[src/rtl/fifo_rd_scheduler.sv]
// -----------------------------------------------------------------------------
// fifo_rd_scheduler
//
// Shares one byte consumer between two asynchronous FIFO read ports. The
// scheduler watches both empty flags, grants one FIFO at a time with
// round-robin fairness, and pops up to BURST_LEN bytes per grant. Each popped
// byte is held on a valid/ready output until the consumer takes it.
//
// Handshake: tx_valid is high in SEND. While tx_valid=1 the outputs tx_data
// and tx_src are frozen. A byte transfers on a cycle where tx_valid=1 and
// tx_ready=1; tx_valid drops on the following cycle.
//
// Ports:
//   r_clk, rrst_n       read-domain clock, asynchronous active-low reset
//   sched_en            scheduler enable (never aborts a byte already popped)
//   rempty0/1           FIFO empty flags (lag two cycles behind a pop)
//   rdata0/1            combinational FIFO read data
//   r_inc0/1            one-cycle pop strobes, never both high
//   tx_ready            consumer can accept a byte
//   tx_valid/data/src   byte on offer and the FIFO it came from
//   sched_busy          high in any state other than IDLE
//   dbg_state           current FSM state (0 IDLE, 1 FETCH, 2 SEND, 3 SETTLE)
// -----------------------------------------------------------------------------
module fifo_rd_scheduler #(
    parameter int DATA_WIDTH = 8,
    parameter int BURST_LEN  = 4
) (
    input  logic                  r_clk,
    input  logic                  rrst_n,
    input  logic                  sched_en,
    input  logic                  rempty0,
    input  logic                  rempty1,
    input  logic [DATA_WIDTH-1:0] rdata0,
    input  logic [DATA_WIDTH-1:0] rdata1,
    output logic                  r_inc0,
    output logic                  r_inc1,
    input  logic                  tx_ready,
    output logic                  tx_valid,
    output logic [DATA_WIDTH-1:0] tx_data,
    output logic                  tx_src,
    output logic                  sched_busy,
    output logic [1:0]            dbg_state
);

    localparam logic [3:0] LP_BURST = 4'(BURST_LEN);

    typedef enum logic [1:0] {
        ST_IDLE   = 2'd0,
        ST_FETCH  = 2'd1,
        ST_SEND   = 2'd2,
        ST_SETTLE = 2'd3
    } state_t;

    state_t                r_state;
    state_t                w_next_state;
    logic                  r_grant;
    logic                  w_next_grant;
    logic                  r_last_grant;
    logic                  w_next_last_grant;
    logic [3:0]            r_burst_cnt;
    logic [3:0]            w_next_burst_cnt;
    logic                  r_pop0;
    logic                  r_pop1;
    logic                  r_tx_valid;
    logic [DATA_WIDTH-1:0] r_tx_data;
    logic                  r_tx_src;

    logic                  w_rempty_g;
    logic [DATA_WIDTH-1:0] w_rdata_g;

    assign w_rempty_g = r_grant ? rempty1 : rempty0;
    assign w_rdata_g  = r_grant ? rdata1  : rdata0;

    // Next-state logic. The empty flags are only consulted in IDLE and
    // SETTLE: in SEND the flag of the FIFO just popped is still stale.
    always_comb begin
        w_next_state      = r_state;
        w_next_grant      = r_grant;
        w_next_last_grant = r_last_grant;
        w_next_burst_cnt  = r_burst_cnt;
        case (r_state)
            ST_IDLE: begin
                if (sched_en && !(rempty0 && rempty1)) begin
                    w_next_state     = ST_FETCH;
                    w_next_burst_cnt = 4'd0;
                    if (!rempty0 && !rempty1) begin
                        // Contention: take the FIFO not served last.
                        w_next_grant = ~r_last_grant;
                    end else begin
                        // Exactly one non-empty: FIFO1 only if FIFO0 is empty.
                        w_next_grant = rempty0;
                    end
                end
            end
            ST_FETCH: begin
                w_next_state = ST_SEND;
            end
            ST_SEND: begin
                if (tx_ready) begin
                    w_next_burst_cnt = r_burst_cnt + 4'd1;
                    w_next_state     = ST_SETTLE;
                end
            end
            ST_SETTLE: begin
                if (sched_en && (r_burst_cnt < LP_BURST) && !w_rempty_g) begin
                    w_next_state = ST_FETCH;
                end else begin
                    w_next_last_grant = r_grant;
                    w_next_state      = ST_IDLE;
                end
            end
            default: begin
                w_next_state = ST_IDLE;
            end
        endcase
    end

    // State and registered outputs. Pop strobes and tx_valid are decoded from
    // the next state so they are high exactly during FETCH and SEND.
    always_ff @(posedge r_clk or negedge rrst_n) begin
        if (!rrst_n) begin
            r_state      <= ST_IDLE;
            r_grant      <= 1'b0;
            r_last_grant <= 1'b1;
            r_burst_cnt  <= 4'd0;
            r_pop0       <= 1'b0;
            r_pop1       <= 1'b0;
            r_tx_valid   <= 1'b0;
            r_tx_data    <= '0;
            r_tx_src     <= 1'b0;
        end else begin
            r_state      <= w_next_state;
            r_grant      <= w_next_grant;
            r_last_grant <= w_next_last_grant;
            r_burst_cnt  <= w_next_burst_cnt;
            r_pop0       <= (w_next_state == ST_FETCH) && !w_next_grant;
            r_pop1       <= (w_next_state == ST_FETCH) &&  w_next_grant;
            r_tx_valid   <= (w_next_state == ST_SEND);
            if (r_state == ST_FETCH) begin
                r_tx_data <= w_rdata_g;
                r_tx_src  <= r_grant;
            end
        end
    end

    assign r_inc0     = r_pop0;
    assign r_inc1     = r_pop1;
    assign tx_valid   = r_tx_valid;
    assign tx_data    = r_tx_data;
    assign tx_src     = r_tx_src;
    assign sched_busy = (r_state != ST_IDLE);
    assign dbg_state  = r_state;

endmodule

[config.mk]
export PLATFORM = ihp-sg13g2
export DESIGN_NAME = fifo_rd_scheduler
export DESIGN_NICKNAME = d
export VERILOG_FILES = /design/src/rtl/fifo_rd_scheduler.sv
export SDC_FILE = /design/constraint.sdc
export NUM_CORES = 1
export LEC_CHECK = 0
export ABC_CLOCK_PERIOD_IN_PS = 1300
export BUFFER_PORTS_ARGS = -buffer_cell sg13g2_buf_2
export CORE_AREA = 18 18 81 84
export CTS_CLUSTER_SIZE = 4
export DETAILED_ROUTE_END_ITERATION = 6
export DIE_AREA = 0 0 99 102
export MAX_ROUTING_LAYER = Metal4
export PLACE_DENSITY = 0.76
export RECOVER_POWER = 100
export SETUP_SLACK_MARGIN = 0.15
export SYNTH_ARGS = -nofsm -noshare
export SYNTH_HDL_FRONTEND = slang
export SYNTH_SLANG_ARGS = --single-unit
[constraint.sdc]
create_clock -name r_clk -period 1.3 [get_ports r_clk]
set_clock_uncertainty 0.2 [all_clocks]
set_input_delay 0.065 -clock r_clk [delete_from_list [all_inputs] [get_ports r_clk]]
set_output_delay 0.065 -clock r_clk [all_outputs]
set_load 0.1 [all_outputs]
# Word level (Yosys, flattened, before mapping)

Cells that the tools add are included.

Register bits after elaboration: 20
Input bits: 22
Output and inout bits: 15
Word-level logic and storage cells: 49

Add/sub/neg operators: 1
Magnitude comparators: 1
Equal/unequal tests: 7
Mux-type cells: 12
Bitwise logic cells: 2
Reduce and logical (&&, ||, !) cells: 17

Operator list:

| cell                | number |
|---|---|
| $mux 4              | 2 |
| $mux 8              | 1 |
| $pmux 2 s4          | 1 |
| $pmux 4 s2          | 1 |
| $logic_and 1x1->1   | 7 |
| $eq 2x2->1 const B  | 3 |
| $logic_not 1->1     | 5 |
| $mux 1              | 5 |
| $add 4x1->4 const B | 1 |
| $eq 2x1->1 const B  | 2 |
| $lt 4x3->1 const B  | 1 |
| $mux 2              | 2 |
| $ne 2x2->1 const B  | 2 |
| $reduce_bool 2->1   | 2 |
| $reduce_and 3->1    | 1 |
| $logic_not 2->1     | 1 |
| $not 1->1           | 2 |
| $reduce_and 2->1    | 1 |

# Longest topological paths before layout

Gate-level depths: netlist of the first run.

Depth in word-level cells: 7
Depth in mapped cells: 5
Mapped depth without buffers: 4

# Least setup slack after synthesis of the first run

No wires, ideal clock.

Kind: reg-to-reg
Start: reg r_state[1], in the netlist dbg_state[1]
End: reg r_grant
Setup time: 0.116 ns
Arrival: 1.378 ns
Data required time: 0.984 ns
Slack: -0.394 ns
Stages on the path, launching flop included: 6
Buffers on the path: 1
Clock period less this slack: 1.694 ns
Cells stage by stage: dfrbpq_1 buf_8 or2_1 or3_2 nand2b_1 and2_1

Word-level cells in the longest chain between the ends: 2

RTL lines:

| item                   | RTL line | text |
|---|---|---|
| from (decl)            | 54       | `state_t r_state;` |
| from (signal assigned) | 132      | `r_state <= w_next_state;` |
| $logic_not 2->1        | 81       | `case (r_state)` |
| $mux 1                 | 81       |  |
| net w_next_grant       | 57       | `logic w_next_grant;` |
| to (signal assigned)   | 133      | `r_grant <= w_next_grant;` |
| to (decl)              | 56       | `logic r_grant;` |

The timed path passes the listed nets, and every way through them passes these cells.
A chain may end at the register's enable or synchronous reset.

# Final worst setup path of the first run

Start: reg r_state[1], in the netlist dbg_state[1]
End: reg r_tx_data[3], in the netlist tx_data[3]

Word-level cells in the longest chain between the ends: 1

RTL lines:

| item                 | RTL line | text |
|---|---|---|
| $eq 2x1->1           | 139      | `if (r_state == ST_FETCH) begin` |
| to (signal assigned) | 140      | `r_tx_data <= w_rdata_g;` |
| to (decl)            | 65       | `logic [DATA_WIDTH-1:0] r_tx_data;` |

Every way passes these cells.

==> results.md, run 1 <==
- Via density: 5.78
- Global-route wire length before repair: 6.82 mm
- Synth Flop Type: dfrbpq_1
- Fin crit share: 0.881
- YS warnings: 1
- Top area cells in the synthesized netlist: dfrbpq_1 55%, o21ai_1 6.6%, and2_1 6.1%
- RR Endpoint: tx_data[3]$_DFFE_PN0P_
- Dpl hpwl: 2.98 mm
- Inserted Diodes: 0
- Synth cell types: 23
- Post-Layout Inst Area: 2530 µm²
- Pwr per Cell Area: 1160 nW/µm²
- Cells along the critical path: buf_1, nand2b_1, buf_1, nand2_1, o21ai_1
- Number of buffers and inverters on the critical path: 2
- Delay-heaviest family, CP: buffers and inverters
- Total Wirelength: 4.40 mm
- Peak supply drop: 8870 µV
- Placed cell count: 145
- Area Overhead vs Synth: 41.8%
- DRC: 0
- First DRT Iteration DRCs: 74
- Sequential-to-total area share from yosys stat: 0.548
- Clock slew seen by the registers of the worst setup and hold paths: 0.06 ns
- Clock sinks: 20
- Total GRT Usage: 0.0896
- FF-to-FF path depth: 5
- Core ar.: 4010 µm²
- Slew headroom: 0.827
- Worst skew pair latency: 0.20 ns
- Initial antenna violation count: 0
- H-tree Lvls: 2
- Root Buffer: buf_2
- Worst setup path endpoint: tx_data[3]$_DFFE_PN0P_
- CTS tree: done
- Yosys top cell by area: dfrbpq_1
- Outcome: completed
- Syn_nets: 127
- Syn Area/Cell: 17.0 µm²
- # setup viols final: 0
- CP max stage cell: dfrbpq_2
- Max-fanout violation count: 0
- Die area: 10100 µm²
- CP Capture Type: flop
- Reg2Reg Setup Slack: 0.15 ns
- Yosys top cell area share: 0.548
- Largest net degree at the start of global routing: 9
- Antenna Violating Nets Remaining: 0
- DR top layer: Metal4
- DRT Pass-1 Iters: 4
- CP Depth: 5
- Tap cells: 0
- Worst-Margin Slew: 0.434 ns
- Fin. max-slew vios: 0
- CTS Buf Count: 5
- #FFs+latches synth: 20
- Finished Layout Cells: 176
- Ports: 37
- Final Util: 0.632
- Top cells by count, synth: 20 x dfrbpq_1, 13 x o21ai_1, 12 x and2_1, 12 x nand2_1, 10 x a21oi_1
- Die Y: 102 µm
- CP max stage delay: 0.24 ns
- Leak: 111 nW
- Final hold vios: 0
- WL Metal4: 231 µm
- Fmax: 873 MHz
- Metal3 Routed Length: 1.61 mm
- Metal2 WL: 2.56 mm
- CP max FO: 8
- CP Class: reg2reg
- Placed Area: 2130 µm²
- Effective utilization at floorplan: 0.446
- RSZ-0062 raised after global routing: yes
- Gr ovfl total: 0
- GP Congestion: 0.579
- Syn Std Cell Area: 1790 µm²
- Drt wl/cell: 25.0 µm
- Most used cell, CP: buf_1
- Cells after Synth: 105
- Row Count: 17
- Clock period minus worst slack: 1.15 ns
- Most common cell in the netlist: dfrbpq_1
- Final nets: 197
- CTS max path bufs: 2
- CP Launch Type: flop
- Via count of the first global-routing pass: 1023
- Required @ worst endpoint: 1.17 ns
- Die width: 99 µm
- Share of layout cells above drive strength 1: 0.193
- Critical path launch point: dbg_state[1]$_DFF_PN0_
- Reg2Reg Launch Point: dbg_state[1]$_DFF_PN0_
- Max-cap violations: 0
- # port buffers: 36
- Worst EP arrival: 1.02 ns
- Vias post-DR: 1018
- Hold crit path type: in2reg
## kinds of logic after synthesis
logic type,Yosys count,share of synthesized area
AOI/OAI and AO/OA,25,0.131
xor gates and xnor gates,1,0.00812
buffers and inverters,11,0.0497
DFF,20,0.548
muxes,3,0.0305
and+or+nand+nor,45,0.232
## worst min-delay path by stage
stage               slack, ns  cells after the start                   start                    endpoint
floorplan               -0.05                      1                tx_ready          tx_valid$_DFF_PN0_
global placement         0.07                      2  tx_data[6]$_DFFE_PN0P_      tx_data[6]$_DFFE_PN0P_
detailed placement       0.08                      2  tx_data[2]$_DFFE_PN0P_      tx_data[2]$_DFFE_PN0P_
CTS                      0.03                      5                 rempty0  r_burst_cnt[0]$_DFFE_PN0P_
global route             0.04                      5                 rempty1            r_inc1$_DFF_PN0_
finish                   0.05                      5                 rempty0  r_burst_cnt[0]$_DFFE_PN0P_
## layer usage
metal,GRT usage,vias up
Metal5,-,-
Metal4,0,0
Metal3,0.0877,31
Metal2,0.181,477
Metal1,-,510
## power breakdown
group	switching [mW]	internal (mW)	total (mW)
logic	1.04	0.359	1.40
clock network	0.136	0.102	0.238
registers	0.115	1.20	1.31
total	1.29	1.66	2.95
## cell usage in the layout, fill, tap and decap left out, drive strengths merged
cell	synthesis	routed
buf	5	55
dlygate4sd3	0	21
dfrbpq	20	20
o21ai	13	13
and2	12	12
nand2	12	12
a21oi	10	10
inv	6	6
nand3	6	6
mux2	3	3
nand2b	3	3
nand3b	3	3
or2	3	3
nor3	2	2
nor4	1	1
or3	1	1
nor2b	1	1
nor2	1	1
a22oi	1	1
a221oi	1	1
xnor2	1	1
## registers in the layout, summed over array words and instances (netlist names)
register and flops:
dbg_state 2, r_burst_cnt 4, r_grant 1, r_inc0 1
r_inc1 1, r_last_grant 1, tx_data 8, tx_src 1
tx_valid 1
## cell type report
cell class,count,area (µm²)
repair buffers,68,731
multi-input cells,74,720
inverters,6,32.7
fillers,205,1480
clock buffers,8,67.1
flip-flops and latches,20,983
## tightest hold or removal path, stage by stage
cell      delay, ns
buf_2          0.07
nand3b_1       0.08
nand3b_1       0.07
a22oi_1        0.07
inv_1          0.03
## per-stage QoR
step           setup slack [ns]  hold WS [ns]  setup TNS (ns)  power, mW
4_1_cts                   0.157        0.0323               0       2.98
3_3_place_gp              0.162        0.0704               0       2.67
2_1_floorplan            -0.111       -0.0526          -0.342       2.41
5_1_grt                  0.0724        0.0370               0       3.11
6_report                  0.155        0.0455               0       2.95
3_5_place_dp              0.154        0.0782               0       2.70
## repair_timing
item,CTS,global route
gates cloned,0,0
resized for setup,1,4
setup endpoints to repair,1,11
hold buffers,21,0
setup buffers,0,2
hold endpoints to repair,22,0
pin swaps,1,2
Power figures use the tool's default switching activity.
==> run 2, diff against run 1 <==
--- a/config.mk
+++ b/config.mk
@@ -11,6 +11,7 @@
 export CTS_CLUSTER_SIZE = 4
 export DETAILED_ROUTE_END_ITERATION = 6
 export DIE_AREA = 0 0 99 102
+export HOLD_SLACK_MARGIN = 0.12
 export MAX_ROUTING_LAYER = Metal4
 export PLACE_DENSITY = 0.76
 export RECOVER_POWER = 100
==> results.md, run 2 (synthesis results as in run 1) <==
- Tap cells: 0
- Row Count: 17
- Largest net degree at the start of global routing: 9
- Dpl hpwl: 2.98 mm
- Max-fanout violation count: 0
- Reg2Reg Setup Slack: 0.18 ns
- Effective utilization at floorplan: 0.446
- Inserted Diodes: 0
- Initial antenna violation count: 0
- DRT Pass-1 Iters: 4
- Worst EP arrival: 1.02 ns
- DR top layer: Metal4
- Die Y: 102 µm
- First DRT Iteration DRCs: 55
- Final hold vios: 3
- Most frequent cells in the layout: 28 x dlygate4sd3_1, 27 x buf_2, 26 x buf_1
- Most used cell, CP: nand3_1
- Failing checks: negative hold slack
- Worst-Margin Slew: 0.438 ns
- Number of buffers and inverters on the critical path: 4
- CP max FO: 3
- Root Buffer: buf_2
- # setup viols final: 0
- CP Launch Type: primary input
- Clock sinks: 20
- CTS Buf Count: 5
- Delay-heaviest family, CP: buffers and inverters
- GP Congestion: 0.579
- Most common cell after layout, fill and taps aside: dlygate4sd3_1
- Max-cap violations: 0
- CP Capture Type: flop
- Fin crit share: 0.873
- Core ar.: 4010 µm²
- Leak: 106 nW
- Pwr per Cell Area: 1160 nW/µm²
- Clock period minus worst slack: 1.14 ns
- Vias post-DR: 1039
- DRC: 0
- Outcome: finished with violations
- Via density: 5.68
- Slack of the critical path: 0.165 ns
- Final nets: 204
- RSZ-0062 raised after global routing: yes
- Via count of the first global-routing pass: 1078
- CP max stage cell: dlygate4sd3_1
- Required @ worst endpoint: 1.19 ns
- CTS max path bufs: 2
- Largest register FFs: 8
- H-tree Lvls: 2
- Place WS: 0.154 ns
- Share of layout cells above drive strength 1: 0.191
- Peak supply drop: 6930 µV
- Die width: 99 µm
- CTS tree: done
- Metal2 WL: 2.63 mm
- WL Metal4: 115 µm
- Slew headroom: 0.825
- Die area: 10100 µm²
- Drt wl/cell: 24.4 µm
- Placed cell count: 145
- Total GRT Usage: 0.0919
- # port buffers: 36
- Finished Layout Cells: 183
- Clock slew seen by the registers of the worst setup and hold paths: 0.06 ns
- CP max stage delay: 0.35 ns
- Fin. max-slew vios: 0
- Gr ovfl total: 0
- Antenna Violating Nets Remaining: 0
- Area Overhead vs Synth: 48.8%
- Fmax: 881 MHz
- Min Hold Slack: -0.0776 ns
- Metal3 Routed Length: 1.73 mm
- Hold crit path type: in2reg
- CP Class: in2reg
- Ports: 37
- Global-route wire length before repair: 7.05 mm
- Cells along the critical path: dlygate4sd3_1, buf_2, inv_1, nor4_2, nand3_1, buf_1, nand3_1
- Worst skew pair latency: 0.20 ns
- Total Wirelength: 4.47 mm
- # hold bufs at CTS: 28
-- run 2: cell count changes in the layout (fill, tap and decap cells not counted) --
cell	change
dlygate4sd3_1	+7
buf_4	+1
dfrbpq_1	+1
dfrbpq_2	-1
buf_1	-1
nand2b_1	-1
nand2b_2	+1
-- run 2: metal layers --
layer | up-vias | GRT usage
Metal1 | 523 | -
Metal4 | 0 | 0
Metal3 | 22 | 0.0914
Metal5 | - | -
Metal2 | 494 | 0.184
-- run 2: metrics by stage --
stage	TNS [ns]	instance area (µm²)	utilization	power, mW	hold WS (ns)
floorplan	-0.342	1790	-	2.41	-0.0526
global placement	0	2130	0.531	2.67	0.0704
detailed placement	0	2130	0.531	2.70	0.0782
CTS	0	2660	0.662	3.10	-0.0774
global route	0	2660	0.663	3.26	-0.0651
finish	0	2660	0.663	3.09	-0.0776
-- run 2: what timing repair did --
item,CTS,global route
setup endpoints to repair,1,11
endpoints found under the hold margin,25,5
resized for setup,1,5
setup buffers,0,2
pin swaps,1,2
-- run 2: path summary, 6_finish.rpt --
check,startpoint,endpoint,cells past startpoint
max,sched_en,dbg_state[0]$_DFF_PN0_,7
min,rempty0,r_inc0$_DFF_PN0_,4
max reg2reg,dbg_state[1]$_DFF_PN0_,tx_data[2]$_DFFE_PN0P_,5
min reg2reg,tx_data[0]$_DFFE_PN0P_,tx_data[0]$_DFFE_PN0P_,2
max in group asynchronous,rrst_n,r_burst_cnt[3]$_DFFE_PN0P_,3
min in group asynchronous,rrst_n,tx_data[1]$_DFFE_PN0P_,2
-- run 2: area by class of cell --
class / count / area [µm²]
clock buffer: 8 / 67.1
fill: 196 / 1350
inverter: 6 / 32.7
sequential: 20 / 982
multi-input combinational: 74 / 726
timing repair buffer: 75 / 853
-- run 2: power by group --
group | internal, mW | switching, mW
combinational | 0.486 | 1.06
clock | 0.102 | 0.141
sequential | 1.19 | 0.107
total | 1.78 | 1.31
-- run 2: tightest hold or removal path, stage by stage --
cell and delay [ns]:
buf_2 0.07, a21oi_1 0.05, nand2b_1 0.06, o21ai_1 0.05
==> run 3, diff against run 2 <==
--- a/config.mk
+++ b/config.mk
@@ -7,13 +7,15 @@
 export LEC_CHECK = 0
 export ABC_CLOCK_PERIOD_IN_PS = 1300
 export BUFFER_PORTS_ARGS = -buffer_cell sg13g2_buf_2
-export CORE_AREA = 18 18 81 84
+export CELL_PAD_IN_SITES_DETAIL_PLACEMENT = 1
+export CELL_PAD_IN_SITES_GLOBAL_PLACEMENT = 1
+export CORE_AREA = 18 18 87 90
 export CTS_CLUSTER_SIZE = 4
 export DETAILED_ROUTE_END_ITERATION = 6
-export DIE_AREA = 0 0 99 102
+export DIE_AREA = 0 0 105 108
 export HOLD_SLACK_MARGIN = 0.12
 export MAX_ROUTING_LAYER = Metal4
-export PLACE_DENSITY = 0.76
+export PLACE_DENSITY = 0.81
 export RECOVER_POWER = 100
 export SETUP_SLACK_MARGIN = 0.15
 export SYNTH_ARGS = -nofsm -noshare
==> results.md, run 3 (synthesis results as in run 1) <==
- Total GRT Usage: 0.0793
- Total Wirelength: 4.33 mm
- Metal3 Usage GRT: 0.0921
- Fin. max-slew vios: 0
- Min Hold Slack: -0.0613 ns
- Placed Area: 2130 µm²
- CP Capture Type: flop
- Fin crit share: 0.890
- Worst-Margin Slew: 0.438 ns
- GP Congestion: 0.599
- # hold bufs at CTS: 28
- Max-fanout violation count: 0
- Metal4 GRT Util: 0
- Hold crit path type: in2reg
- Leak: 128 nW
- Setup TNS: 0 ns
- Die width: 105 µm
- Fill cell count: 326
- Tap cells: 0
- DRC: 0
- Initial antenna violation count: 0
- CP Launch Type: flop
- Via count of the first global-routing pass: 1065
- Fmax: 864 MHz
- Global-route wire length before repair: 7.14 mm
- Max-cap violations: 0
- Failing checks: negative hold slack
- Row Count: 18
- Inserted Diodes: 0
- DRT Pass-1 Iters: 4
- Vias post-DR: 960
- # port buffers: 36
- Worst skew pair latency: 0.19 ns
- CTS max path bufs: 2
- Core ar.: 4670 µm²
- Required @ worst endpoint: 1.16 ns
- Post-Layout Inst Area: 2620 µm²
- Worst EP arrival: 1.02 ns
- Area of the multi-input gates: 719 µm²
- Via density: 5.27
- GR Layer Usage Metal2: 0.142
- Clock period minus worst slack: 1.16 ns
- Dpl hpwl: 3.09 mm
- Most frequent cells in the layout: 29 x buf_2, 27 x dlygate4sd3_1, 26 x buf_1
- GR peak layer: Metal2
- Antenna Violating Nets Remaining: 0
- Root Buffer: buf_2
- CP Class: reg2reg
- Largest net degree at the start of global routing: 9
- Die Y: 108 µm
- Final nets: 204
- H-tree Lvls: 2
- Pwr per Cell Area: 1160 nW/µm²
- Outcome: finished with violations
- Clock sinks: 20
- Area Overhead vs Synth: 46.8%
- Clock slew seen by the registers of the worst setup and hold paths: 0.06 ns
- CP max FO: 3
- Ports: 37
- Final Util: 0.562
- Total power draw: 3.05 mW
- Flip-flop and latch area: 980 µm²
- CTS Buf Count: 5
- Drt wl/cell: 23.8 µm
- Effective utilization at floorplan: 0.383
- Slew headroom: 0.825
- Die area: 11300 µm²
- RSZ-0062 raised after global routing: yes
- Gr ovfl total: 0
- Final hold vios: 3
- CTS tree: done
- # setup viols final: 0
- Largest register FFs: 8
- Most common cell after layout, fill and taps aside: buf_2
- Peak supply drop: 6050 µV
- Share of layout cells above drive strength 1: 0.176
- First DRT Iteration DRCs: 43
-- run 3: changes by cell type in the layout (fill, tap and decap cells not counted), sizes merged --
cell	change
dlygate4sd3	-1
-- run 3: routing by layer --
metal	up-vias	wire length [µm]	share of wire
Metal5	-	0	0
Metal4	0	26	0.0060
Metal3	8	1890	0.44
Metal2	429	2420	0.56
Metal1	523	-	-
-- run 3: worst paths after layout --
kind / slack, ns / startpoint / cells after the start / end
max: 0.14 / r_grant$_DFF_PN0_ / 4 / r_inc0$_DFF_PN0_
min: -0.06 / rempty0 / 4 / r_inc0$_DFF_PN0_
max reg2reg: 0.14 / r_grant$_DFF_PN0_ / 4 / r_inc0$_DFF_PN0_
min reg2reg: 0.12 / tx_data[1]$_DFFE_PN0P_ / 2 / tx_data[1]$_DFFE_PN0P_
max in group asynchronous: 0.27 / rrst_n / 3 / tx_data[0]$_DFFE_PN0P_
min in group asynchronous: 0.33 / rrst_n / 2 / r_burst_cnt[1]$_DFFE_PN0P_
-- run 3: repair_timing --
action | 4_1_cts | 5_1_grt
pin swaps | 2 | 3
gates cloned | 0 | 0
endpoints found under the setup margin | 3 | 9
endpoints found under the hold margin | 24 | 5
setup buffers | 1 | 2
resized for setup | 2 | 0
-- run 3: critical path, stage by stage (launching register included) --
cell and delay [ns]:
dfrbpq_1 0.22, mux2_1 0.18, nor4_2 0.11, nand3_1 0.18
o21ai_1 0.14
-- run 3: area by class of cell --
type,instances,area share
flip-flops and latches,20,0.373
repair buffers,75,0.317
inverters,6,0.0124
clock buffers,7,0.0228
multi-input cells,74,0.274
-- run 3: through the flow --
| step | std cells | worst slack [ns] |
|---|---|---|
| final | 182 | 0.142 |
| after global routing | 182 | 0.0428 |
| after CTS | 181 | 0.143 |
| after detailed placement | 145 | 0.154 |
| after global placement | 145 | 0.204 |
| after floorplan | 105 | -0.111 |
-- run 3: report_power, final --
group,switching [mW],internal [mW]
combinational,1.06,0.458
sequential,0.104,1.19
clock,0.136,0.0938
total,1.30,1.74
